Note: the PDK is modified. The flow below ran on ASAP7 with modified .lib files, in which the cells' delays, pin capacitances and power were randomly rescaled. The results are therefore not those of the original ASAP7. The other PDK files (.lef, .gds, wire RC) are unchanged.

==> src/rtl/ex_mem_if.sv <==
// EX -> MEM boundary bundle: EX-stage inputs to the latch and registered MEM-stage outputs.
interface ex_mem_if #(
    parameter int unsigned WORD_W = 32,
    parameter int unsigned REG_AW = 5
);
    logic              ex_valid;
    logic [WORD_W-1:0] portout;
    logic              zero;
    logic              negative;
    logic              overflow;
    logic [WORD_W-1:0] ex_pc;
    logic [REG_AW-1:0] ex_rd;
    logic              ex_regwen;
    logic              ex_dren;
    logic              ex_dwen;
    logic [WORD_W-1:0] ex_store_data;
    logic [2:0]        ex_brtype;
    logic [WORD_W-1:0] ex_brtarget;
    logic              ex_ovf_chk;
    logic              ex_halt;
    logic              stall;
    logic              flush;
    logic              dhit;

    logic              mem_valid;
    logic [WORD_W-1:0] mem_aluout;
    logic [WORD_W-1:0] mem_pc;
    logic [REG_AW-1:0] mem_rd;
    logic              mem_regwen;
    logic              mem_dren;
    logic              mem_dwen;
    logic [WORD_W-1:0] mem_store_data;
    logic              mem_br_taken;
    logic [WORD_W-1:0] mem_br_target;
    logic              mem_halt;
    logic              mem_exc;

    // Upstream pipeline / control side
    modport master (
        output ex_valid, portout, zero, negative, overflow, ex_pc, ex_rd, ex_regwen,
               ex_dren, ex_dwen, ex_store_data, ex_brtype, ex_brtarget, ex_ovf_chk,
               ex_halt, stall, flush, dhit,
        input  mem_valid, mem_aluout, mem_pc, mem_rd, mem_regwen, mem_dren, mem_dwen,
               mem_store_data, mem_br_taken, mem_br_target, mem_halt, mem_exc
    );

    // The pipeline latch itself
    modport slave (
        input  ex_valid, portout, zero, negative, overflow, ex_pc, ex_rd, ex_regwen,
               ex_dren, ex_dwen, ex_store_data, ex_brtype, ex_brtarget, ex_ovf_chk,
               ex_halt, stall, flush, dhit,
        output mem_valid, mem_aluout, mem_pc, mem_rd, mem_regwen, mem_dren, mem_dwen,
               mem_store_data, mem_br_taken, mem_br_target, mem_halt, mem_exc
    );
endinterface

==> src/rtl/ex_mem_latch.sv <==
// EX/MEM pipeline register: branch resolution, stall/flush, dcache request clear on dhit, sticky halt.
// Optional overflow trap enabled by defining ALU_OVF_TRAP_EN.
module ex_mem_latch #(
    parameter int unsigned WORD_W = 32,
    parameter int unsigned REG_AW = 5
) (
    input logic     CLK,
    input logic     nRST,
    ex_mem_if.slave bus
);

    typedef enum logic [2:0] {
        BR_NONE = 3'd0,
        BR_EQ   = 3'd1,
        BR_NE   = 3'd2,
        BR_LT   = 3'd3,
        BR_GE   = 3'd4,
        BR_LTU  = 3'd5,
        BR_GEU  = 3'd6,
        BR_JUMP = 3'd7
    } br_e;

    typedef struct packed {
        logic              valid;
        logic [WORD_W-1:0] aluout;
        logic [WORD_W-1:0] pc;
        logic [REG_AW-1:0] rd;
        logic              regwen;
        logic              dren;
        logic              dwen;
        logic [WORD_W-1:0] store_data;
        logic              br_taken;
        logic [WORD_W-1:0] br_target;
        logic              exc;
    } stage_t;

    stage_t stage_q, stage_d;
    stage_t capture_c;
    logic   halt_q, halt_d;
    logic   br_taken_c;
    logic   ovf_trap_c;

    // Unsigned compares arrive as SLTU, so the result bit is portout[0]
    always_comb begin
        br_taken_c = 1'b0;
        case (br_e'(bus.ex_brtype))
            BR_NONE: br_taken_c = 1'b0;
            BR_EQ:   br_taken_c = bus.zero;
            BR_NE:   br_taken_c = ~bus.zero;
            BR_LT:   br_taken_c = bus.negative ^ bus.overflow;
            BR_GE:   br_taken_c = ~(bus.negative ^ bus.overflow);
            BR_LTU:  br_taken_c = bus.portout[0];
            BR_GEU:  br_taken_c = ~bus.portout[0];
            BR_JUMP: br_taken_c = 1'b1;
        endcase
    end

`ifdef ALU_OVF_TRAP_EN
    assign ovf_trap_c = bus.ex_valid & bus.ex_ovf_chk & bus.overflow;
`else
    logic unused_ovf_chk;
    assign unused_ovf_chk = bus.ex_ovf_chk;
    assign ovf_trap_c     = 1'b0;
`endif

    // Fields captured on a normal load; side effects suppressed for invalid or trapping slots
    always_comb begin
        capture_c            = '0;
        capture_c.valid      = bus.ex_valid;
        capture_c.aluout     = bus.portout;
        capture_c.pc         = bus.ex_pc;
        capture_c.rd         = bus.ex_rd;
        capture_c.regwen     = bus.ex_valid & bus.ex_regwen & ~ovf_trap_c;
        capture_c.dren       = bus.ex_valid & bus.ex_dren & ~ovf_trap_c;
        capture_c.dwen       = bus.ex_valid & bus.ex_dwen & ~ovf_trap_c;
        capture_c.store_data = bus.ex_store_data;
        capture_c.br_taken   = bus.ex_valid & br_taken_c;
        capture_c.br_target  = bus.ex_brtarget;
        capture_c.exc        = ovf_trap_c;
    end

    // Priority flush > stall > load; halt is sticky and turns later loads into bubbles
    always_comb begin
        stage_d = stage_q;
        halt_d  = halt_q;
        if (bus.flush) begin
            stage_d = '0;
        end else if (bus.stall) begin
            if (bus.dhit) begin
                stage_d.dren = 1'b0;
                stage_d.dwen = 1'b0;
            end
        end else if (halt_q) begin
            stage_d = '0;
        end else begin
            stage_d = capture_c;
            if (bus.ex_valid && bus.ex_halt) begin
                halt_d = 1'b1;
            end
        end
    end

    always_ff @(posedge CLK or negedge nRST) begin
        if (!nRST) begin
            stage_q <= '0;
            halt_q  <= 1'b0;
        end else begin
            stage_q <= stage_d;
            halt_q  <= halt_d;
        end
    end

    assign bus.mem_valid      = stage_q.valid;
    assign bus.mem_aluout     = stage_q.aluout;
    assign bus.mem_pc         = stage_q.pc;
    assign bus.mem_rd         = stage_q.rd;
    assign bus.mem_regwen     = stage_q.regwen;
    assign bus.mem_dren       = stage_q.dren;
    assign bus.mem_dwen       = stage_q.dwen;
    assign bus.mem_store_data = stage_q.store_data;
    assign bus.mem_br_taken   = stage_q.br_taken;
    assign bus.mem_br_target  = stage_q.br_target;
    assign bus.mem_halt       = halt_q;
    assign bus.mem_exc        = stage_q.exc;

endmodule

==> src/flat_wrapper.sv <==
// flat-port wrapper written by rule: the top's interface ports become plain ports
module ex_mem_latch_flat 
#(
    parameter int unsigned WORD_W = 32,
    parameter int unsigned REG_AW = 5
)
  (CLK, nRST, bus_ex_valid, bus_portout, bus_zero, bus_negative, bus_overflow, bus_ex_pc, bus_ex_rd, bus_ex_regwen, bus_ex_dren, bus_ex_dwen, bus_ex_store_data, bus_ex_brtype, bus_ex_brtarget, bus_ex_ovf_chk, bus_ex_halt, bus_stall, bus_flush, bus_dhit, bus_mem_valid, bus_mem_aluout, bus_mem_pc, bus_mem_rd, bus_mem_regwen, bus_mem_dren, bus_mem_dwen, bus_mem_store_data, bus_mem_br_taken, bus_mem_br_target, bus_mem_halt, bus_mem_exc);
  ex_mem_if #(.WORD_W(WORD_W), .REG_AW(REG_AW)) bus_i ();
  input logic CLK;
  input logic nRST;
  input wire logic [$bits(bus_i.ex_valid)-1:0] bus_ex_valid;
  input wire logic [$bits(bus_i.portout)-1:0] bus_portout;
  input wire logic [$bits(bus_i.zero)-1:0] bus_zero;
  input wire logic [$bits(bus_i.negative)-1:0] bus_negative;
  input wire logic [$bits(bus_i.overflow)-1:0] bus_overflow;
  input wire logic [$bits(bus_i.ex_pc)-1:0] bus_ex_pc;
  input wire logic [$bits(bus_i.ex_rd)-1:0] bus_ex_rd;
  input wire logic [$bits(bus_i.ex_regwen)-1:0] bus_ex_regwen;
  input wire logic [$bits(bus_i.ex_dren)-1:0] bus_ex_dren;
  input wire logic [$bits(bus_i.ex_dwen)-1:0] bus_ex_dwen;
  input wire logic [$bits(bus_i.ex_store_data)-1:0] bus_ex_store_data;
  input wire logic [$bits(bus_i.ex_brtype)-1:0] bus_ex_brtype;
  input wire logic [$bits(bus_i.ex_brtarget)-1:0] bus_ex_brtarget;
  input wire logic [$bits(bus_i.ex_ovf_chk)-1:0] bus_ex_ovf_chk;
  input wire logic [$bits(bus_i.ex_halt)-1:0] bus_ex_halt;
  input wire logic [$bits(bus_i.stall)-1:0] bus_stall;
  input wire logic [$bits(bus_i.flush)-1:0] bus_flush;
  input wire logic [$bits(bus_i.dhit)-1:0] bus_dhit;
  output wire logic [$bits(bus_i.mem_valid)-1:0] bus_mem_valid;
  output wire logic [$bits(bus_i.mem_aluout)-1:0] bus_mem_aluout;
  output wire logic [$bits(bus_i.mem_pc)-1:0] bus_mem_pc;
  output wire logic [$bits(bus_i.mem_rd)-1:0] bus_mem_rd;
  output wire logic [$bits(bus_i.mem_regwen)-1:0] bus_mem_regwen;
  output wire logic [$bits(bus_i.mem_dren)-1:0] bus_mem_dren;
  output wire logic [$bits(bus_i.mem_dwen)-1:0] bus_mem_dwen;
  output wire logic [$bits(bus_i.mem_store_data)-1:0] bus_mem_store_data;
  output wire logic [$bits(bus_i.mem_br_taken)-1:0] bus_mem_br_taken;
  output wire logic [$bits(bus_i.mem_br_target)-1:0] bus_mem_br_target;
  output wire logic [$bits(bus_i.mem_halt)-1:0] bus_mem_halt;
  output wire logic [$bits(bus_i.mem_exc)-1:0] bus_mem_exc;
  assign bus_i.ex_valid = bus_ex_valid;
  assign bus_i.portout = bus_portout;
  assign bus_i.zero = bus_zero;
  assign bus_i.negative = bus_negative;
  assign bus_i.overflow = bus_overflow;
  assign bus_i.ex_pc = bus_ex_pc;
  assign bus_i.ex_rd = bus_ex_rd;
  assign bus_i.ex_regwen = bus_ex_regwen;
  assign bus_i.ex_dren = bus_ex_dren;
  assign bus_i.ex_dwen = bus_ex_dwen;
  assign bus_i.ex_store_data = bus_ex_store_data;
  assign bus_i.ex_brtype = bus_ex_brtype;
  assign bus_i.ex_brtarget = bus_ex_brtarget;
  assign bus_i.ex_ovf_chk = bus_ex_ovf_chk;
  assign bus_i.ex_halt = bus_ex_halt;
  assign bus_i.stall = bus_stall;
  assign bus_i.flush = bus_flush;
  assign bus_i.dhit = bus_dhit;
  assign bus_mem_valid = bus_i.mem_valid;
  assign bus_mem_aluout = bus_i.mem_aluout;
  assign bus_mem_pc = bus_i.mem_pc;
  assign bus_mem_rd = bus_i.mem_rd;
  assign bus_mem_regwen = bus_i.mem_regwen;
  assign bus_mem_dren = bus_i.mem_dren;
  assign bus_mem_dwen = bus_i.mem_dwen;
  assign bus_mem_store_data = bus_i.mem_store_data;
  assign bus_mem_br_taken = bus_i.mem_br_taken;
  assign bus_mem_br_target = bus_i.mem_br_target;
  assign bus_mem_halt = bus_i.mem_halt;
  assign bus_mem_exc = bus_i.mem_exc;
  ex_mem_latch #(.WORD_W(WORD_W), .REG_AW(REG_AW)) u_core (.CLK(CLK), .nRST(nRST), .bus(bus_i));
endmodule
==> config.mk <==
export PLATFORM = asap7
export DESIGN_NAME = ex_mem_latch_flat
export DESIGN_NICKNAME = d
export VERILOG_FILES = /design/src/rtl/ex_mem_if.sv /design/src/rtl/ex_mem_latch.sv /design/src/flat_wrapper.sv
export SDC_FILE = /design/constraint.sdc
export NUM_CORES = 1
export LEC_CHECK = 0
export BUFFER_PORTS_ARGS = -buffer_cell BUFx4_ASAP7_75t_R
export CAP_MARGIN = 20
export CORE_AREA = 2 2 16.4 16.6
export CORNER = WC
export CTS_CLUSTER_SIZE = 16
export DETAILED_ROUTE_END_ITERATION = 8
export DIE_AREA = 0 0 18.4 18.6
export PLACE_DENSITY = 0.86
export RECOVER_POWER = 25
export SLEW_MARGIN = 20
export SYNTH_ARGS = -nofsm -noshare
export SYNTH_HDL_FRONTEND = slang
export SYNTH_SLANG_ARGS = --single-unit
export WC_NLDM_LIB_FILES = /design/modified/asap7sc7p5t_AO_RVT_SS_nldm_211120.lib /design/modified/asap7sc7p5t_INVBUF_RVT_SS_nldm_220122.lib /design/modified/asap7sc7p5t_OA_RVT_SS_nldm_211120.lib /design/modified/asap7sc7p5t_SIMPLE_RVT_SS_nldm_211120.lib /design/modified/asap7sc7p5t_SEQ_RVT_SS_nldm_220123.lib
==> constraint.sdc <==
# times in ps, capacitances in fF
create_clock -name CLK -period 290 [get_ports CLK]
set_input_delay 87 -clock CLK [delete_from_list [all_inputs] [get_ports CLK]]
set_output_delay 87 -clock CLK [all_outputs]
set_load 5 [all_outputs]
==> asap7_excerpts/config.mk <==
# From asap7/config.mk (excerpt)
# The design's config.mk overrides what is set with ?=.
export DONT_USE_CELLS          = *x1p*_ASAP7* *xp*_ASAP7*
export DONT_USE_CELLS          += SDF* ICG*
export IO_PLACER_H             ?= M4
export IO_PLACER_V             ?= M5
export MIN_ROUTING_LAYER       ?= M2
export MIN_CLK_ROUTING_LAYER   ?= M4
export MAX_ROUTING_LAYER       ?= M7
==> asap7_excerpts/tech.lef <==
# From asap7/lef/asap7_tech_1x_201209.lef (excerpt)
LAYER M2
  TYPE ROUTING ;
  DIRECTION HORIZONTAL ;
  WIDTH 0.018 ;
  PITCH 0.045 0.036 ;
END M2
LAYER M3
  TYPE ROUTING ;
  DIRECTION VERTICAL ;
  PITCH 0.036 ;
  WIDTH 0.018 ;
END M3
LAYER M4
  TYPE ROUTING ;
  DIRECTION HORIZONTAL ;
  PITCH 0.048 ;
  WIDTH 0.024 ;
END M4
LAYER M5
  TYPE ROUTING ;
  DIRECTION VERTICAL ;
  PITCH 0.048 ;
  WIDTH 0.024 ;
END M5
LAYER M6
  TYPE ROUTING ;
  DIRECTION HORIZONTAL ;
  PITCH 0.064 ;
  WIDTH 0.032 ;
END M6
LAYER M7
  TYPE ROUTING ;
  DIRECTION VERTICAL ;
  PITCH 0.064 ;
  WIDTH 0.032 ;
  TYPE ROUTING ;
  DIRECTION VERTICAL ;
END M7
# From asap7/lef/asap7sc7p5t_28_R_1x_220121a.lef (excerpt)
SITE asap7sc7p5t
  CLASS CORE ;
  SIZE 0.054 BY 0.270 ;
END asap7sc7p5t
==> asap7_excerpts/setRC.tcl <==
# From asap7/setRC.tcl (excerpt)
# Resistance in kohm and capacitance in fF, per um of wire. Final timing uses extracted values instead.
set_layer_rc -layer M2 -resistance 4.62311E-02 -capacitance 1.84542E-01
set_layer_rc -layer M3 -resistance 3.63251E-02 -capacitance 1.53955E-01
set_layer_rc -layer M4 -resistance 2.03083E-02 -capacitance 1.89434E-01
set_layer_rc -layer M5 -resistance 1.93005E-02 -capacitance 1.71593E-01
set_layer_rc -layer M6 -resistance 1.18619E-02 -capacitance 1.76146E-01
set_layer_rc -layer M7 -resistance 1.25311E-02 -capacitance 1.47030E-01
set_wire_rc -signal -resistance 3.23151E-02 -capacitance 1.73323E-01
set_wire_rc -clock -resistance 5.13971E-02 -capacitance 1.44549E-01
==> asap7_excerpts/modified/cells.lib <==
/* Modified .lib (not the original ASAP7 values) */
/* An excerpt, not the whole library; the values are the modified ones that the flow read. Cells:
   for some kinds of gate, the type with the most instances after synthesis (run 1). It also covers
   part of the worst setup path after layout (run 1). Delay tables are given for some arcs of that
   path, cut to the rows and columns near its slews and loads. Further tables are examples, with
   their first few index points only. All files have the units and conditions of the first.
   Everything else is left out. */
/* /design/modified/asap7sc7p5t_AO_RVT_SS_nldm_211120.lib (modified) */
library (asap7sc7p5t_AO_RVT_SS_nldm_211120) {
  delay_model : table_lookup;
  capacitive_load_unit (1,ff);
  leakage_power_unit : "1pW";
  time_unit : "1ps";
  voltage_unit : "1V";
  nom_voltage : 0.63;
  lu_table_template (delay_template_7x7_x1) {
    variable_1 : input_net_transition;
    variable_2 : total_output_net_capacitance;
  }
  power_lut_template (power_template_7x7_x1) {
    variable_1 : input_transition_time;
    variable_2 : total_output_net_capacitance;
  }
  cell (AO32x1_ASAP7_75t_R) {
    area : 0.11664;
    leakage_power () {
      value : 1378.29;
    }
    pin (Y) {
      direction : output;
      function : "(A1 * A2 * A3) + (B1 * B2)";
      timing () {
        related_pin : "A1";
        timing_sense : positive_unate;
        timing_type : combinational;
        cell_rise (delay_template_7x7_x1) {
          index_1 ("5, 10, 20");
          index_2 ("0.72, 1.44");
          values ( \
            "32.4243, 38.3173", \
            "33.7883, 39.6965", \
            "36.8552, 42.7514" \
          );
        }
      }
      internal_power () {
        related_pin : "B2";
        when : "(!A1 * !A2 * !A3 * B1)";
        rise_power (power_template_7x7_x1) {
          index_1 ("5, 10");
          index_2 ("0.72, 1.44, 2.88");
          values ( \
            "0.0780941, 0.0805038, 0.0828908", \
            "0.0767629, 0.0792729, 0.0816797" \
          );
        }
      }
    }
    pin (A1) {
      direction : input;
      capacitance : 0.438959;
    }
    pin (A2) {
      direction : input;
      capacitance : 0.359883;
    }
    pin (A3) {
      direction : input;
      capacitance : 0.405285;
    }
    pin (B1) {
      direction : input;
      capacitance : 0.390468;
    }
    pin (B2) {
      direction : input;
      capacitance : 0.350708;
    }
  }
}
/* /design/modified/asap7sc7p5t_INVBUF_RVT_SS_nldm_220122.lib (modified) */
library (asap7sc7p5t_INVBUF_RVT_SS_nldm_211120) {
  lu_table_template (delay_template_7x7_x1) {
    variable_1 : input_net_transition;
    variable_2 : total_output_net_capacitance;
  }
  power_lut_template (power_template_7x7_x1) {
    variable_1 : input_transition_time;
    variable_2 : total_output_net_capacitance;
  }
  cell (BUFx2_ASAP7_75t_R) {
    area : 0.0729;
    leakage_power () {
      value : 1169.26;
    }
    pin (Y) {
      direction : output;
      function : "A";
      internal_power () {
        related_pin : "A";
        rise_power (power_template_7x7_x1) {
          index_1 ("5, 10");
          index_2 ("1.44, 2.88");
          values ( \
            "0.156105, 0.163215", \
            "0.153947, 0.160819" \
          );
        }
      }
    }
    pin (A) {
      direction : input;
      capacitance : 0.440655;
    }
  }
  cell (BUFx3_ASAP7_75t_R) {
    area : 0.08748;
    pin (Y) {
      direction : output;
      function : "A";
      timing () {
        related_pin : "A";
        timing_sense : positive_unate;
        timing_type : combinational;
        cell_fall (delay_template_7x7_x1) {
          index_1 ("20, 40");
          index_2 ("1.44, 2.88");
          values ( \
            "32.7942, 36.4892", \
            "40.3727, 44.0396" \
          );
        }
      }
    }
    pin (A) {
      direction : input;
      capacitance : 0.511305;
    }
  }
  cell (BUFx6f_ASAP7_75t_R) {
    area : 0.1458;
    pin (Y) {
      direction : output;
      function : "A";
      timing () {
        related_pin : "A";
        timing_sense : positive_unate;
        timing_type : combinational;
        cell_rise (delay_template_7x7_x1) {
          index_1 ("10, 20");
          index_2 ("5.76, 11.52, 23.04");
          values ( \
            "28.6536, 35.9178, 49.7945", \
            "32.5327, 39.796, 53.6424" \
          );
        }
      }
    }
    pin (A) {
      direction : input;
      capacitance : 0.973739;
    }
  }
  cell (INVx1_ASAP7_75t_R) {
    area : 0.04374;
    leakage_power () {
      value : 707.158;
    }
    pin (Y) {
      direction : output;
      function : "!A";
    }
    pin (A) {
      direction : input;
      capacitance : 0.61928;
    }
  }
  cell (INVx2_ASAP7_75t_R) {
    area : 0.05832;
    pin (Y) {
      direction : output;
      function : "!A";
      timing () {
        related_pin : "A";
        timing_sense : negative_unate;
        timing_type : combinational;
        cell_rise (delay_template_7x7_x1) {
          index_1 ("10, 20, 40");
          index_2 ("1.44, 2.88");
          values ( \
            "9.84906, 14.1305", \
            "12.987, 17.4498", \
            "17.1934, 23.4386" \
          );
        }
      }
    }
    pin (A) {
      direction : input;
      capacitance : 1.18702;
    }
  }
}
/* /design/modified/asap7sc7p5t_OA_RVT_SS_nldm_211120.lib (modified) */
library (asap7sc7p5t_OA_RVT_SS_nldm_211120) {
  lu_table_template (delay_template_7x7_x1) {
    variable_1 : input_net_transition;
    variable_2 : total_output_net_capacitance;
  }
  cell (OA33x2_ASAP7_75t_R) {
    area : 0.1458;
    leakage_power () {
      value : 1832.18;
    }
    pin (Y) {
      direction : output;
      function : "(A1 * B1) + (A1 * B2) + (A1 * B3) + (A2 * B1) + (A2 * B2) + (A2 * B3) + (A3 * B1) + (A3 * B2) + (A3 * B3)";
      timing () {
        related_pin : "A1";
        timing_sense : positive_unate;
        timing_type : combinational;
        cell_rise (delay_template_7x7_x1) {
          index_1 ("5, 10");
          index_2 ("1.44, 2.88");
          values ( \
            "35.6166, 41.4455", \
            "37.0652, 42.8895" \
          );
        }
      }
    }
    pin (A1) {
      direction : input;
      capacitance : 0.446942;
    }
    pin (A2) {
      direction : input;
      capacitance : 0.420446;
    }
    pin (A3) {
      direction : input;
      capacitance : 0.47846;
    }
    pin (B1) {
      direction : input;
      capacitance : 0.476894;
    }
    pin (B2) {
      direction : input;
      capacitance : 0.458351;
    }
    pin (B3) {
      direction : input;
      capacitance : 0.510682;
    }
  }
}
/* /design/modified/asap7sc7p5t_SIMPLE_RVT_SS_nldm_211120.lib (modified) */
library (asap7sc7p5t_SIMPLE_RVT_SS_nldm_211120) {
  lu_table_template (delay_template_7x7_x1) {
    variable_1 : input_net_transition;
    variable_2 : total_output_net_capacitance;
  }
  cell (AND2x2_ASAP7_75t_R) {
    area : 0.08748;
    leakage_power () {
      value : 1400.25;
    }
    pin (Y) {
      direction : output;
      function : "(A * B)";
      timing () {
        related_pin : "A";
        timing_sense : positive_unate;
        timing_type : combinational;
        cell_rise (delay_template_7x7_x1) {
          index_1 ("5, 10");
          index_2 ("1.44, 2.88");
          values ( \
            "20.3988, 24.4889", \
            "21.4267, 25.5149" \
          );
        }
      }
    }
    pin (A) {
      direction : input;
      capacitance : 0.519095;
    }
    pin (B) {
      direction : input;
      capacitance : 0.56885;
    }
  }
  cell (NAND2x1_ASAP7_75t_R) {
    area : 0.08748;
    leakage_power () {
      value : 938.308;
    }
    pin (Y) {
      direction : output;
      function : "(!A) + (!B)";
      timing () {
        related_pin : "A";
        timing_sense : negative_unate;
        timing_type : combinational;
        cell_rise (delay_template_7x7_x1) {
          index_1 ("5, 10, 20");
          index_2 ("0.72, 1.44, 2.88");
          values ( \
            "19.0212, 25.0526, 36.8612", \
            "21.1105, 27.1937, 39.0513", \
            "25.606, 31.6522, 43.5102" \
          );
        }
      }
    }
    pin (A) {
      direction : input;
      capacitance : 0.786164;
    }
    pin (B) {
      direction : input;
      capacitance : 0.785777;
    }
  }
  cell (NOR2x1_ASAP7_75t_R) {
    area : 0.08748;
    leakage_power () {
      value : 1082.02;
    }
    pin (Y) {
      direction : output;
      function : "(!A * !B)";
      timing () {
        related_pin : "A";
        timing_sense : negative_unate;
        timing_type : combinational;
        cell_rise (delay_template_7x7_x1) {
          index_1 ("5, 10");
          index_2 ("0.72, 1.44, 2.88");
          values ( \
            "10.1796, 13.5742, 20.2893", \
            "11.3711, 14.7908, 21.5335" \
          );
        }
      }
    }
    pin (A) {
      direction : input;
      capacitance : 1.07183;
    }
    pin (B) {
      direction : input;
      capacitance : 1.08945;
    }
  }
  cell (OR3x1_ASAP7_75t_R) {
    area : 0.08748;
    leakage_power () {
      value : 1117.62;
    }
    pin (Y) {
      direction : output;
      function : "(A) + (B) + (C)";
      timing () {
        related_pin : "A";
        timing_sense : positive_unate;
        timing_type : combinational;
        cell_rise (delay_template_7x7_x1) {
          index_1 ("5, 10");
          index_2 ("0.72, 1.44, 2.88");
          values ( \
            "18.8658, 23.6451, 32.8034", \
            "20.5761, 25.379, 34.5804" \
          );
        }
      }
    }
    pin (A) {
      direction : input;
      capacitance : 0.527212;
    }
    pin (B) {
      direction : input;
      capacitance : 0.490467;
    }
    pin (C) {
      direction : input;
      capacitance : 0.490967;
    }
  }
  cell (TIEHIx1_ASAP7_75t_R) {
    area : 0.04374;
    leakage_power () {
      value : 1.17366;
    }
    pin (H) {
      direction : output;
      function : "1";
    }
  }
  cell (XOR2x2_ASAP7_75t_R) {
    area : 0.16038;
    leakage_power () {
      value : 1678.68;
    }
    pin (Y) {
      direction : output;
      function : "(A * !B) + (!A * B)";
      timing () {
        related_pin : "A";
        timing_sense : positive_unate;
        timing_type : combinational;
        when : "!B";
        cell_rise (delay_template_7x7_x1) {
          index_1 ("5, 10");
          index_2 ("1.44, 2.88, 5.76");
          values ( \
            "33.6925, 39.92, 50.65", \
            "35.1781, 41.3923, 52.1147" \
          );
        }
      }
    }
    pin (A) {
      direction : input;
      capacitance : 0.813365;
    }
    pin (B) {
      direction : input;
      capacitance : 0.86511;
    }
  }
}
/* /design/modified/asap7sc7p5t_SEQ_RVT_SS_nldm_220123.lib (modified) */
library (asap7sc7p5t_SEQ_RVT_SS_nldm_220123) {
  lu_table_template (delay_template_7x7) {
    variable_1 : input_net_transition;
    variable_2 : total_output_net_capacitance;
  }
  power_lut_template (passive_power_template_7x1) {
    variable_1 : input_transition_time;
  }
  cell (DFFASRHQNx1_ASAP7_75t_R) {
    area : 0.37908;
    leakage_power () {
      value : 2002.19;
    }
    pin (QN) {
      direction : output;
      function : "IQN";
      timing () {
        related_pin : "CLK";
        timing_sense : non_unate;
        timing_type : rising_edge;
        cell_fall (delay_template_7x7) {
          index_1 ("10, 20, 40, 80");
          index_2 ("0.72, 1.44, 2.88");
          values ( \
            "78.0685, 86.974, 100.462", \
            "81.585, 90.4682, 103.961", \
            "88.1451, 97.0273, 110.53", \
            "98.61, 107.527, 121.03" \
          );
        }
      }
    }
    pin (CLK) {
      direction : input;
      capacitance : 0.512099;
      internal_power () {
        when : "(!D * !RESETN * !SETN * !QN)";
        rise_power (passive_power_template_7x1) {
          index_1 ("5, 10, 20");
          values ( \
            "0.254722, 0.252835, 0.249847" \
          );
        }
      }
    }
    pin (D) {
      direction : input;
      capacitance : 0.622817;
    }
    pin (RESETN) {
      direction : input;
      capacitance : 0.830749;
    }
    pin (SETN) {
      direction : input;
      capacitance : 1.21116;
    }
    ff (IQN,IQNN) {
      clear : "!SETN";
      clocked_on : "CLK";
      next_state : "!D";
      preset : "!RESETN";
    }
  }
}
Results with the modified .lib:
Use of the excerpt's cells after synthesis (run 1)
- cells by type (cell type ; number ; area (um^2)):
    INVx1 ; 143 ; 6.255
    DFFASRHQNx1 ; 139 ; 52.692
    AO32x1 ; 136 ; 15.863
    BUFx2 ; 124 ; 9.040
    BUFx3 ; 50 ; 4.374
    NOR2x1 ; 6 ; 0.525
    BUFx6f ; 5 ; 0.729
    AND2x2 ; 2 ; 0.175
    NAND2x1 ; 2 ; 0.175
    OR3x1 ; 2 ; 0.175
    XOR2x2 ; 1 ; 0.160
    OA33x2 ; 1 ; 0.146
    INVx2 ; 1 ; 0.058
    TIEHIx1 ; 1 ; 0.044
    types not in the excerpt (10) ; 12 ; 1.385
    all cells ; 625 ; 91.796

Worst setup path after layout (run 1), arc by arc
Loads are pin plus wire capacitance. Wire resistance can move a delay away from a plain table lookup.
- path kind: reg2out
- clock arrival at the launching flip-flop: 129.4 ps
- arc by arc (cell type ; timing arc ; edges ; input wire delay (ps) ; slew at the input (ps) ; output load (fF) ; cell delay (ps) ; output arrival (ps)):
    DFFASRHQNx1 ; CLK to QN ; rise to fall ; 0.0 ; 26.3 ; 1.16 ; 89.0 ; 218.4
    BUFx3 ; A to Y ; fall to fall ; 0.1 ; 38.4 ; 1.34 ; 39.5 ; 258.0
    INVx2 ; A to Y ; fall to rise ; 0.1 ; 13.8 ; 1.65 ; 11.6 ; 269.7
    BUFx6f ; A to Y ; rise to rise ; 0.2 ; 14.2 ; 5.77 ; 29.7 ; 299.6
- arrival time: 300.9 ps
- required time: 203.0 ps
- slack: -97.9 ps

Results with the modified .lib:
==> results of run 1 <==
==> layout make-up <==
cell class / count / area [sq um]
tie: 140 / 6.12
inverter: 144 / 6.34
clock buffer: 23 / 5.76
fill: 719 / 57.8
timing repair buffer: 509 / 54.2
tap: 106 / 3.09
sequential: 139 / 52.7
clock inverter: 7 / 0.598
multi-input combinational: 159 / 18.2
==> worst paths after layout <==
check,endpoint,slack (ps),cells after the start
worst max-delay path,bus_mem_halt,-98,3
worst min-delay path,u_core.bus.mem_dren,11,3
worst max register to register,u_core.bus.mem_br_taken,-14,5
worst min register to register,u_core.bus.mem_pc[21],103,2
max in group asynchronous,u_core.bus.mem_br_target[29],14,4
min in group asynchronous,u_core.bus.mem_store_data[3],79,3
==> per-stage QoR <==
stage	utilization	setup TNS (ps)
2_1_floorplan	-	-5.20
3_3_place_gp	0.589	-4538
3_5_place_dp	0.589	-4720
4_1_cts	0.691	-10128
5_1_grt	0.718	-11877
6_report	0.718	-9992
==> metal layers <==
| metal | vias up | part of all wire | track usage |
|---|---|---|---|
| M7 | - | 0 | 0 |
| M6 | 6 | 0 | 0 |
| M5 | 6 | 0.063 | 0.0440 |
| M4 | 158 | 0.17 | 0.0702 |
| M3 | 842 | 0.48 | 0.188 |
| M2 | 4244 | 0.29 | 0.182 |
| M1 | 2809 | - | - |
==> sequential cells by signal, summed over array words and instances, names as in the netlist <==
| signal | cells |
|---|---|
| u_core.bus.mem_br_target | 32 |
| u_core.bus.mem_dren | 1 |
| u_core.bus.mem_store_data | 32 |
| u_core.bus.mem_br_taken | 1 |
| u_core.bus.mem_valid | 1 |
| u_core.bus.mem_halt | 1 |
| u_core.bus.mem_regwen | 1 |
| u_core.bus.mem_pc | 32 |
| u_core.bus.mem_rd | 5 |
| u_core.bus.mem_dwen | 1 |
| u_core.bus.mem_aluout | 32 |
==> cells in the mapped netlist <==
library cell / count / area [sq um]
INVx1: 143 / 6.25
DFFASRHQNx1: 139 / 52.7
AO32x1: 136 / 15.9
BUFx2: 124 / 9.04
BUFx3: 50 / 4.37
NOR2x1: 6 / 0.525
BUFx6f: 5 / 0.729
AO21x1: 3 / 0.262
AND2x2: 2 / 0.175
NAND2x1: 2 / 0.175
OR3x1: 2 / 0.175
AND2x4: 1 / 0.146
BUFx12f: 1 / 0.262
BUFx4f: 1 / 0.117
INVx2: 1 / 0.0583
NAND2x2: 1 / 0.146
OA211x2: 1 / 0.117
OA21x2: 1 / 0.102
OA33x2: 1 / 0.146
OR2x2: 1 / 0.0875
OR4x1: 1 / 0.102
TIEHIx1: 1 / 0.0437
TIELOx1: 1 / 0.0437
XOR2x2: 1 / 0.160
==> kinds of logic (layout without fill, tap and decap cells) <==
logic type / Yosys count / after routing / synth area share
xor gates and xnor gates: 1 / 1 / 0.00175
AOI/OAI and AO/OA: 142 / 142 / 0.180
DFF: 139 / 139 / 0.574
and+or+nand+nor: 16 / 16 / 0.0167
other: 2 / 140 / 0.000953
buffers and inverters: 325 / 683 / 0.227
==> what timing repair did <==
item / 4_1_cts / 5_1_grt
setup endpoints to repair: 140 / 167
hold buffers: 89 / 50
setup buffers: 22 / 20
gates resized for setup: 280 / 5
endpoints found under the hold margin: 118 / 50
pin swaps: 3 / 0
==> report_power, final <==
group	leakage, uW	switching, uW	internal [uW]	total [uW]
Clock	0.0860	196	394	590
Sequential	0.126	1.80	303	305
Combinational	1.29	72.3	95.6	169
==> tightest hold or removal path, cell delays in order <==
cell and delay, ps:
BUFx4 29, INVx1 10, AO32x1 35
==> summary.md, run 1 <==
| Metric | Value |
|---|---|
| Clk Latency, worst-skew pair | `129 ps` |
| FF-to-FF Start | `u_core.bus.mem_halt` |
| Placed inst area | `121 sq um` |
| Critical path, cell by cell | `BUFx3, INVx2, BUFx6f` |
| Largest net degree at the start of global routing | `42` |
| Via count | `8065` |
| Sequential area share after synthesis | `0.574` |
| Hpwl dp | `1.99 mm` |
| Worst vdd ir | `4.93 mV` |
| CP arrival | `301 ps` |
| Full die area | `342 sq um` |
| Most common cell after layout, fill and taps aside | `BUFx6f` |
| RePlAce Congestion | `roughly 0.57` |
| Final Hold Vio Count | `0` |
| CTS tree | `built` |
| Post-Layout Cell Count | `between 1000 and 1500` |
| M3 WL post-DR | `1.43 mm` |
| DRT iter0 DRCs | `253` |
| DR WL/cell | `2.44 um` |
| Synth warn | `1` |
| CP Max Fanout | `2` |
| Worst path max stage delay | `89 ps` |
| GRT Util Overall | `0.0977` |
| CTS max path bufs | `2` |
| Layout net count | `1260` |
| Root Buffer | `BUFx4` |
| Port bufs | `287` |
| WL M2 | `865 um` |
| Core area | `205 sq um` |
| Slowest library cell on the worst path | `DFFASRHQNx1` |
| CTS Sinks | `139` |
| Detailed-route DRC error count | `0` |
| Data required time of the worst path | `203 ps` |
| Hold_ws | `about 11 ps` |
| Slew at the pin closest to its max-slew limit | `335 ps` |
| Finish-stage setup viols | `140` |
| Crit path max-delay family | `flip-flops` |
| Clk slew on worst S/H paths | `26 ps` |
| Routed Antenna Nets | `0` |
| CP Class | `reg -> out` |
| Fmax | `2580 MHz` |
| Skew final | `7.56 ps` |
| Period utilisation layout | `1.34` |
| Tightest Hold Check Type | `in -> reg` |
| Dpl cells | `1016` |
| Status | `complete, but fails checks` |
| # IOs | `290` |
| Post-Syn Instances | `625` |
| Syn_area_per_cell | `0.147 sq um` |
| Die H | `about 19 um` |
| Post-route cell area | `147 sq um` |
| RSZ-0062 raised after global routing | `true` |
| # diodes | `0` |
| Crit path buffers/inverters | `3` |
| Drt via density | `6.57` |
| Syn-to-layout area delta | `60.1%` |
| Total CTS buffers | `17` |
| Initial Util | `0.448` |
| M4 Wirelength | `507 um` |
| Netlist Area Pre-Place | `91.8 sq um` |
| Worst setup margin | `-97.9 ps` |
| Final Slew Violations | `38` |
| Synth cell types | `24` |
| Most frequent cells in the layout | `BUFx6f (155), BUFx4 (148), BUFx2 (143)` |
| First-pass GRT wire length | `4.20 mm` |
| Floorplan row count | `53` |
| Final WL | `3.00 mm` |
| H-tree levels | `4` |
| Gr ovfl total | `0` |
| Drt first pass iters | `4` |
| Worst slew margin | `-0.0464` |
| Design Power | `1060 uW` |
| Die W | `between 15 and 20 um` |
| Failing checks | `max-slew violations, negative setup slack` |
| Power Density | `7240 mW/mm^2` |
| Final min period | `388 ps` |
| Worst setup startpoint | `u_core.bus.mem_halt` |
| Number of global-route vias before repair | `7343` |
| CP endpoint kind | `output pin` |
| Hold Path Origin | `bus_dhit` |
| Worst setup SP type | `register` |
| Leakage | `about 1.5 uW` |
| Dpl ws | `-50.6 ps` |
| Yosys reg bits | `139` |
| Total of max-cap violations | `0` |
| Share of layout cells above drive strength 1 | `0.492` |
Power figures use the tool's default switching activity.
==> run 2: changes to the inputs <==
- MAX_ROUTING_LAYER: not set -> M5
Results with the modified .lib:
==> run 2 against run 1 <==
  * The flow finishes with violations (negative setup slack)
  * Non-clock buffer count rose by 15
  * Global-route usage grew 3.7 points
  * Count of clock-buffer cells in the layout increased by 1
  * Via count rose by 1.8%
  * Combinational power hardly changed
  * Routed wire length rose by 5.1%
  * Die area did not move
  * First-iteration DRC count decreased by 9.5%
  * Maximum frequency increased by 0.22%
  * Register-to-register slack about the same
  * Hold slack got worse by 0.32 ps
  * Critical endpoint unchanged
==> summary.md, run 2 (synthesis results as in run 1) <==
| Metric | Value |
|---|---|
| Final Slew Violations | `0 (-100%)` |
| Worst path max stage delay | `89 ps (about the same)` |
| Worst vdd ir | `5.14 mV (+4.2%)` |
| First-pass GRT wire length | `4.39 mm (+4.6%)` |
| RSZ-0062 raised after global routing | `true` |
| CTS max path bufs | `2 (unchanged)` |
| Status | `complete, but fails checks` |
| Hpwl dp | `1.96 mm (-1.6%)` |
| Gr ovfl total | `0 (unchanged)` |
| Root Buffer | `BUFx4` |
| Slowest library cell on the worst path | `DFFASRHQNx1` |
| Clk Latency, worst-skew pair | `129 ps (about the same)` |
| Sequential Power Share | `0.279 (-0.007)` |
| Port bufs | `287 (unchanged)` |
| CP arrival | `300 ps (about the same)` |
| Clk slew on worst S/H paths | `27 ps (about the same)` |
| Critical path, cell by cell | `BUFx3, INVx2, BUFx6f` |
| Layout net count | `1275 (+1.2%)` |
| Hold_ws | `10.6 ps (-0.324 ps)` |
| Clock share of power | `0.566 (+0.012)` |
| Worst setup margin | `-97.0 ps (+0.851 ps)` |
| Final min period | `387 ps (-0.851 ps)` |
| GRT Util Overall | `0.134 (+0.0366)` |
| Drt via density | `6.60 (+0.43%)` |
| Skew final | `8.63 ps (+1.07 ps)` |
| Dpl ws | `-50.6 ps (-0.0434 ps)` |
| Full die area | `342 sq um (unchanged)` |
| Final Hold Vio Count | `0 (unchanged)` |
| Via count | `8212 (+1.8%)` |
| # diodes | `0 (unchanged)` |
| Most common cell after layout, fill and taps aside | `BUFx6f` |
| Detailed-route DRC error count | `0 (unchanged)` |
| Total CTS buffers | `17 (unchanged)` |
| Power Density | `7320 mW/mm^2 (+1.2%)` |
| CP Max Fanout | `2 (unchanged)` |
| CP endpoint kind | `output pin` |
| DRT iter0 DRCs | `229 (-9.5%)` |
| Finish-stage setup viols | `141 (+0.71%)` |
| Core area | `205 sq um (unchanged)` |
| Leakage | `1.56 uW (+4.2%)` |
| # IOs | `290 (unchanged)` |
| Cell Int Power | `808 uW (+2.0%)` |
| Floorplan row count | `53 (unchanged)` |
| Routed Antenna Nets | `0 (unchanged)` |
| Initial Util | `0.448 (unchanged)` |
| Failing checks | `negative setup slack` |
| Final WL | `3.15 mm (+5.1%)` |
| Die H | `18.6 um (unchanged)` |
| Drt first pass iters | `4 (unchanged)` |
| Fmax | `2580 MHz (+0.22%)` |
| Share of layout cells above drive strength 1 | `0.499 (+0.00760)` |
| Slew at the pin closest to its max-slew limit | `218 ps (-117 ps)` |
| DR WL/cell | `2.53 um (+3.7%)` |
| Data required time of the worst path | `203 ps (about the same)` |
| Total of max-cap violations | `0 (unchanged)` |
| P_sw | `282 uW (+4.5%)` |
| Worst slew margin | `0.318 (+0.365)` |
| CP Class | `reg -> out` |
| Worst setup SP type | `register` |
| CTS Sinks | `139 (unchanged)` |
| Combinational share of power | `0.155 (-0.004)` |
| Switching part of the total | `0.258 (+0.00461)` |
| Period utilisation layout | `1.33 (-0.00293)` |
| Largest net degree at the start of global routing | `42 (unchanged)` |
| Syn-to-layout area delta | `62.4%` |
| Most frequent cells in the layout | `BUFx6f (151), BUFx4 (148), INVx1 (142), BUFx2 (142)` |
| Number of global-route vias before repair | `7577 (+3.2%)` |
| Die W | `18.4 um (unchanged)` |
| Tightest Hold Check Type | `in -> reg` |
| CTS tree | `built` |
| RePlAce Congestion | `0.628 (+11%)` |
| H-tree levels | `4 (unchanged)` |
| Design Power | `1090 uW (+2.6%)` |
[run 2: critical path, delay by kind of cell, from the launching register on]
kind     cells  cell delay [ps]
flops        1               89
buf+inv      3               81
[run 2: worst paths after layout]
check,slack (ps),startpoint,cells past startpoint,to
setup / recovery,-97,u_core.bus.mem_halt,3,bus_mem_halt
max in group asynchronous,47,nRST,4,u_core.bus.mem_store_data[30]
setup reg to reg,-14,u_core.bus.mem_halt,5,u_core.bus.mem_br_taken
hold reg to reg,103,u_core.bus.mem_pc[2],2,u_core.bus.mem_pc[2]
min in group asynchronous,57,nRST,3,u_core.bus.mem_pc[11]
hold / removal,11,bus_dhit,3,u_core.bus.mem_dwen
[run 2: metrics by stage]
stage,instances,utilization,setup TNS [ps],instance area (sq um)
floorplan,763,-,-5.20,97.9
global placement,1009,0.585,-4034,120
detailed placement,1009,0.585,-4142,120
CTS,1195,0.705,-10156,144
global route,1244,0.728,-11837,149
finish,1244,0.728,-9896,149
[run 2: layer usage]
layer / track usage / vias to the layer above / wire, um
M3: 0.204 / 892 / 1500
M1: - / 2841 / -
M5: 0.0427 / 0 / 200
M7: - / - / 0
M4: 0.0635 / 149 / 522
M2: 0.198 / 4330 / 929
M6: - / 0 / 0
[run 2: power groups by stage]
stage          registers, uW  clock network (uW)  logic [uW]
6_report                 305                 617         169
5_1_grt                  305                 635         175
4_1_cts                  305                 620         160
2_1_floorplan            312                   0        56.7
3_3_place_gp             312                   0         125
3_5_place_dp             312                   0         126
[run 2: timing repair]
| action | CTS | global route |
|---|---|---|
| hold buffers | 123 | 15 |
| resized for setup | 281 | 13 |
| pin swaps | 3 | 0 |
| setup endpoints to repair | 140 | 202 |
| gates cloned | 0 | 3 |
| setup buffers | 31 | 31 |
| hold endpoints to repair | 149 | 15 |
[run 2: cell type report]
cell class | instances | area [sq um]
Multi-Input combinational cell | 159 | 18.3
Tap cell | 106 | 3.09
Timing Repair Buffer | 524 | 55.8
Fill cell | 728 | 55.7
Inverter | 144 | 6.34
Clock buffer | 24 | 5.96
Tie cell | 140 | 6.12
Clock inverter | 8 | 0.787
Sequential cell | 139 | 52.7
==> run 3: changes to the inputs <==
- CORE_AREA: 2 2 16.4 16.6 -> 2 2 16.3 16.5
- CTS_BUF_LIST: not set -> BUFx8_ASAP7_75t_R
- DIE_AREA: 0 0 18.4 18.6 -> 0 0 18.3 18.5
- PLACE_DENSITY: 0.86 -> 0.87
Results with the modified .lib:
==> run 3 against run 2 <==
  * The flow finishes with violations (max-slew violations, negative setup slack)
  * Clock power is 38% lower
  * Sequential share of layout area is 3.1 points higher
  * Hold slack better by 23 ps
  * Maximum frequency is 14% higher
  * Final cell count is 12% lower
  * Clock skew is 2.5 ps lower
  * Count of clock-buffer cells in the layout is 7 lower
  * Utilization is 5.4 points lower
  * Critical path type unchanged
==> summary.md, run 3 (synthesis results as in run 1) <==
| Metric | Value |
|---|---|
| Core area | `203 sq um (-0.75%)` |
| Dpl cells | `1013 (+0.40%)` |
| Failing checks | `max-slew violations, negative setup slack` |
| Port bufs | `287 (unchanged)` |
| Sequential cell area | `52.7 sq um (unchanged)` |
| Leakage | `1.47 uW (-6.1%)` |
| Worst setup SP type | `register` |
| Die W | `18.3 um (-0.54%)` |
| Detailed-route DRC error count | `0 (unchanged)` |
| Fill count | `843 (+16%)` |
| Most common cell after layout, fill and taps aside | `BUFx6f` |
| Full die area | `339 sq um (-1.1%)` |
| Clk Latency, worst-skew pair | `95 ps (-34 ps)` |
| Worst R2R Setup Slack | `-24 ps (-10 ps)` |
| Total CTS buffers | `17 (unchanged)` |
| Skew final | `6.12 ps (-2.51 ps)` |
| DRT iter0 DRCs | `236 (+3.1%)` |
| Total of max-cap violations | `0 (unchanged)` |
| Worst vdd ir | `4.17 mV (-19%)` |
| Floorplan row count | `53 (unchanged)` |
| Status | `complete, but fails checks` |
| Multi-input logic area | `18.6 sq um (+1.8%)` |
| RePlAce Congestion | `0.628 (unchanged)` |
| Final min period | `339 ps (-47.6 ps)` |
| Data required time of the worst path | `203 ps (about the same)` |
| Design Power | `832 uW (-24%)` |
| CP endpoint kind | `output pin` |
| Hpwl dp | `1.99 mm (+1.3%)` |
| CTS tree | `built` |
| Worst setup margin | `-49.4 ps (+47.6 ps)` |
| # diodes | `0 (unchanged)` |
| Power Density | `6080 mW/mm^2 (-17%)` |
| Final Hold Vio Count | `0 (unchanged)` |
| GR peak layer | `M2` |
| Drt first pass iters | `4 (unchanged)` |
| CTS max path bufs | `2 (unchanged)` |
| Finish-stage setup viols | `286 (+100%)` |
| RSZ-0062 raised after global routing | `true` |
| CP Max Fanout | `2 (unchanged)` |
| Layout net count | `1125 (-12%)` |
| Share of layout cells above drive strength 1 | `0.421 (-0.0776)` |
| GRT Util Overall | `0.120 (-0.0142)` |
| Largest net degree at the start of global routing | `44 (+4.8%)` |
| CP arrival | `252 ps (-48 ps)` |
| Gr ovfl total | `0 (unchanged)` |
| M4 Use GR | `0.0646 (+0.00101)` |
| # IOs | `290 (unchanged)` |
| GR Util M3 | `0.165 (-0.0384)` |
| Final WL | `2.79 mm (-11%)` |
| H-tree levels | `4 (unchanged)` |
| Drt via density | `6.76 (+2.4%)` |
| Post-Layout Cell Count | `1093 (-12%)` |
| First-pass GRT wire length | `3.92 mm (-11%)` |
| Worst slew margin | `-0.214 (-0.532)` |
| Clk slew on worst S/H paths | `30 ps (+3 ps)` |
| Via count | `7387 (-10%)` |
| CTS Sinks | `139 (unchanged)` |
| Die H | `18.5 um (-0.54%)` |
| Fmax | `2950 MHz (+14%)` |
| Slew at the pin closest to its max-slew limit | `389 ps (+170 ps)` |
| Routed Antenna Nets | `0 (unchanged)` |
| DR WL/cell | `2.55 um (+0.91%)` |
| Period utilisation layout | `1.17 (-0.164)` |
| CP Class | `reg -> out` |
| Final Slew Violations | `44 (+44)` |
| Root Buffer | `BUFx8` |
| Number of global-route vias before repair | `6807 (-10%)` |
| Syn-to-layout area delta | `49.2%` |
| Tightest Hold Check Type | `in -> reg` |
| M2 Usage GRT | `0.178 (-0.0196)` |
| Most frequent cells in the layout | `BUFx6f (156), BUFx4 (147), INVx1 (143)` |
| Initial Util | `0.452 (+0.00341)` |
run 3: changes by cell type in the layout (fill, tap and decap cells not counted), moves of 3 or more:
cell	previous run	this run
BUFx10	18	0
BUFx3	77	54
BUFx12f	6	13
BUFx2	142	2
BUFx24	5	0
BUFx6f	151	156
INVx3	2	5
BUFx8	0	17
run 3: repair_timing:
item	CTS	global route
setup buffers	19	20
setup endpoints to repair	140	220
hold endpoints to repair	0	3
gates resized for setup	281	38
pin swaps	3	36
hold buffers	0	1
cloned	0	9
run 3: per-layer routing:
metal / wire length (um) / vias to the layer above / share of wire
M3: 1240 / 692 / 0.45
M6: 0 / 0 / 0
M5: 237 / 0 / 0.085
M1: - / 2542 / -
M2: 879 / 3989 / 0.31
M7: 0 / - / 0
M4: 430 / 164 / 0.15
run 3: stage by stage:
step           hold slack, ps  setup TNS (ps)  instance area, sq um  setup WS [ps]  utilization
4_1_cts                  5.08           -5283                   132          -52.4        0.649
6_report                 33.5           -6129                   137          -49.4        0.674
2_1_floorplan            60.2           -5.20                  97.9          -5.20            -
3_5_place_dp             99.9           -4162                   120          -51.0        0.591
3_3_place_gp             97.9           -4024                   120          -49.8        0.591
5_1_grt                  28.5           -9475                   137          -59.6        0.674
run 3: path summary, 6_finish.rpt:
| check | start | endpoint | cells after the start |
|---|---|---|---|
| worst max-delay path | u_core.bus.mem_halt | bus_mem_halt | 2 |
| worst min-delay path | bus_ex_pc[1] | u_core.bus.mem_pc[1] | 2 |
| worst max register to register | u_core.bus.mem_halt | u_core.bus.mem_br_taken | 5 |
| worst min register to register | u_core.bus.mem_pc[24] | u_core.bus.mem_pc[24] | 2 |
| max in group asynchronous | nRST | u_core.bus.mem_aluout[0] | 3 |
| min in group asynchronous | nRST | u_core.bus.mem_store_data[7] | 2 |
run 3: critical path: stages, from the launching register on:
cell and delay, ps:
DFFASRHQNx1 95, INVx1 26, BUFx6f 36
run 3: cell type report:
cell class / instances / share of cell area
Sequential cell: 139 / 0.385
Clock buffer: 17 / 0.0217
Timing Repair Buffer: 372 / 0.336
Tie cell: 140 / 0.0447
Multi-Input combinational cell: 161 / 0.136
Inverter: 144 / 0.0462
Tap cell: 106 / 0.0226
Clock inverter: 14 / 0.00820
run 3: report_power, final:
part           switching (uW)  internal (uW)  total [uW]
Sequential               1.79            302         304
Combinational            64.9           76.1         142
Clock                     190            196         385
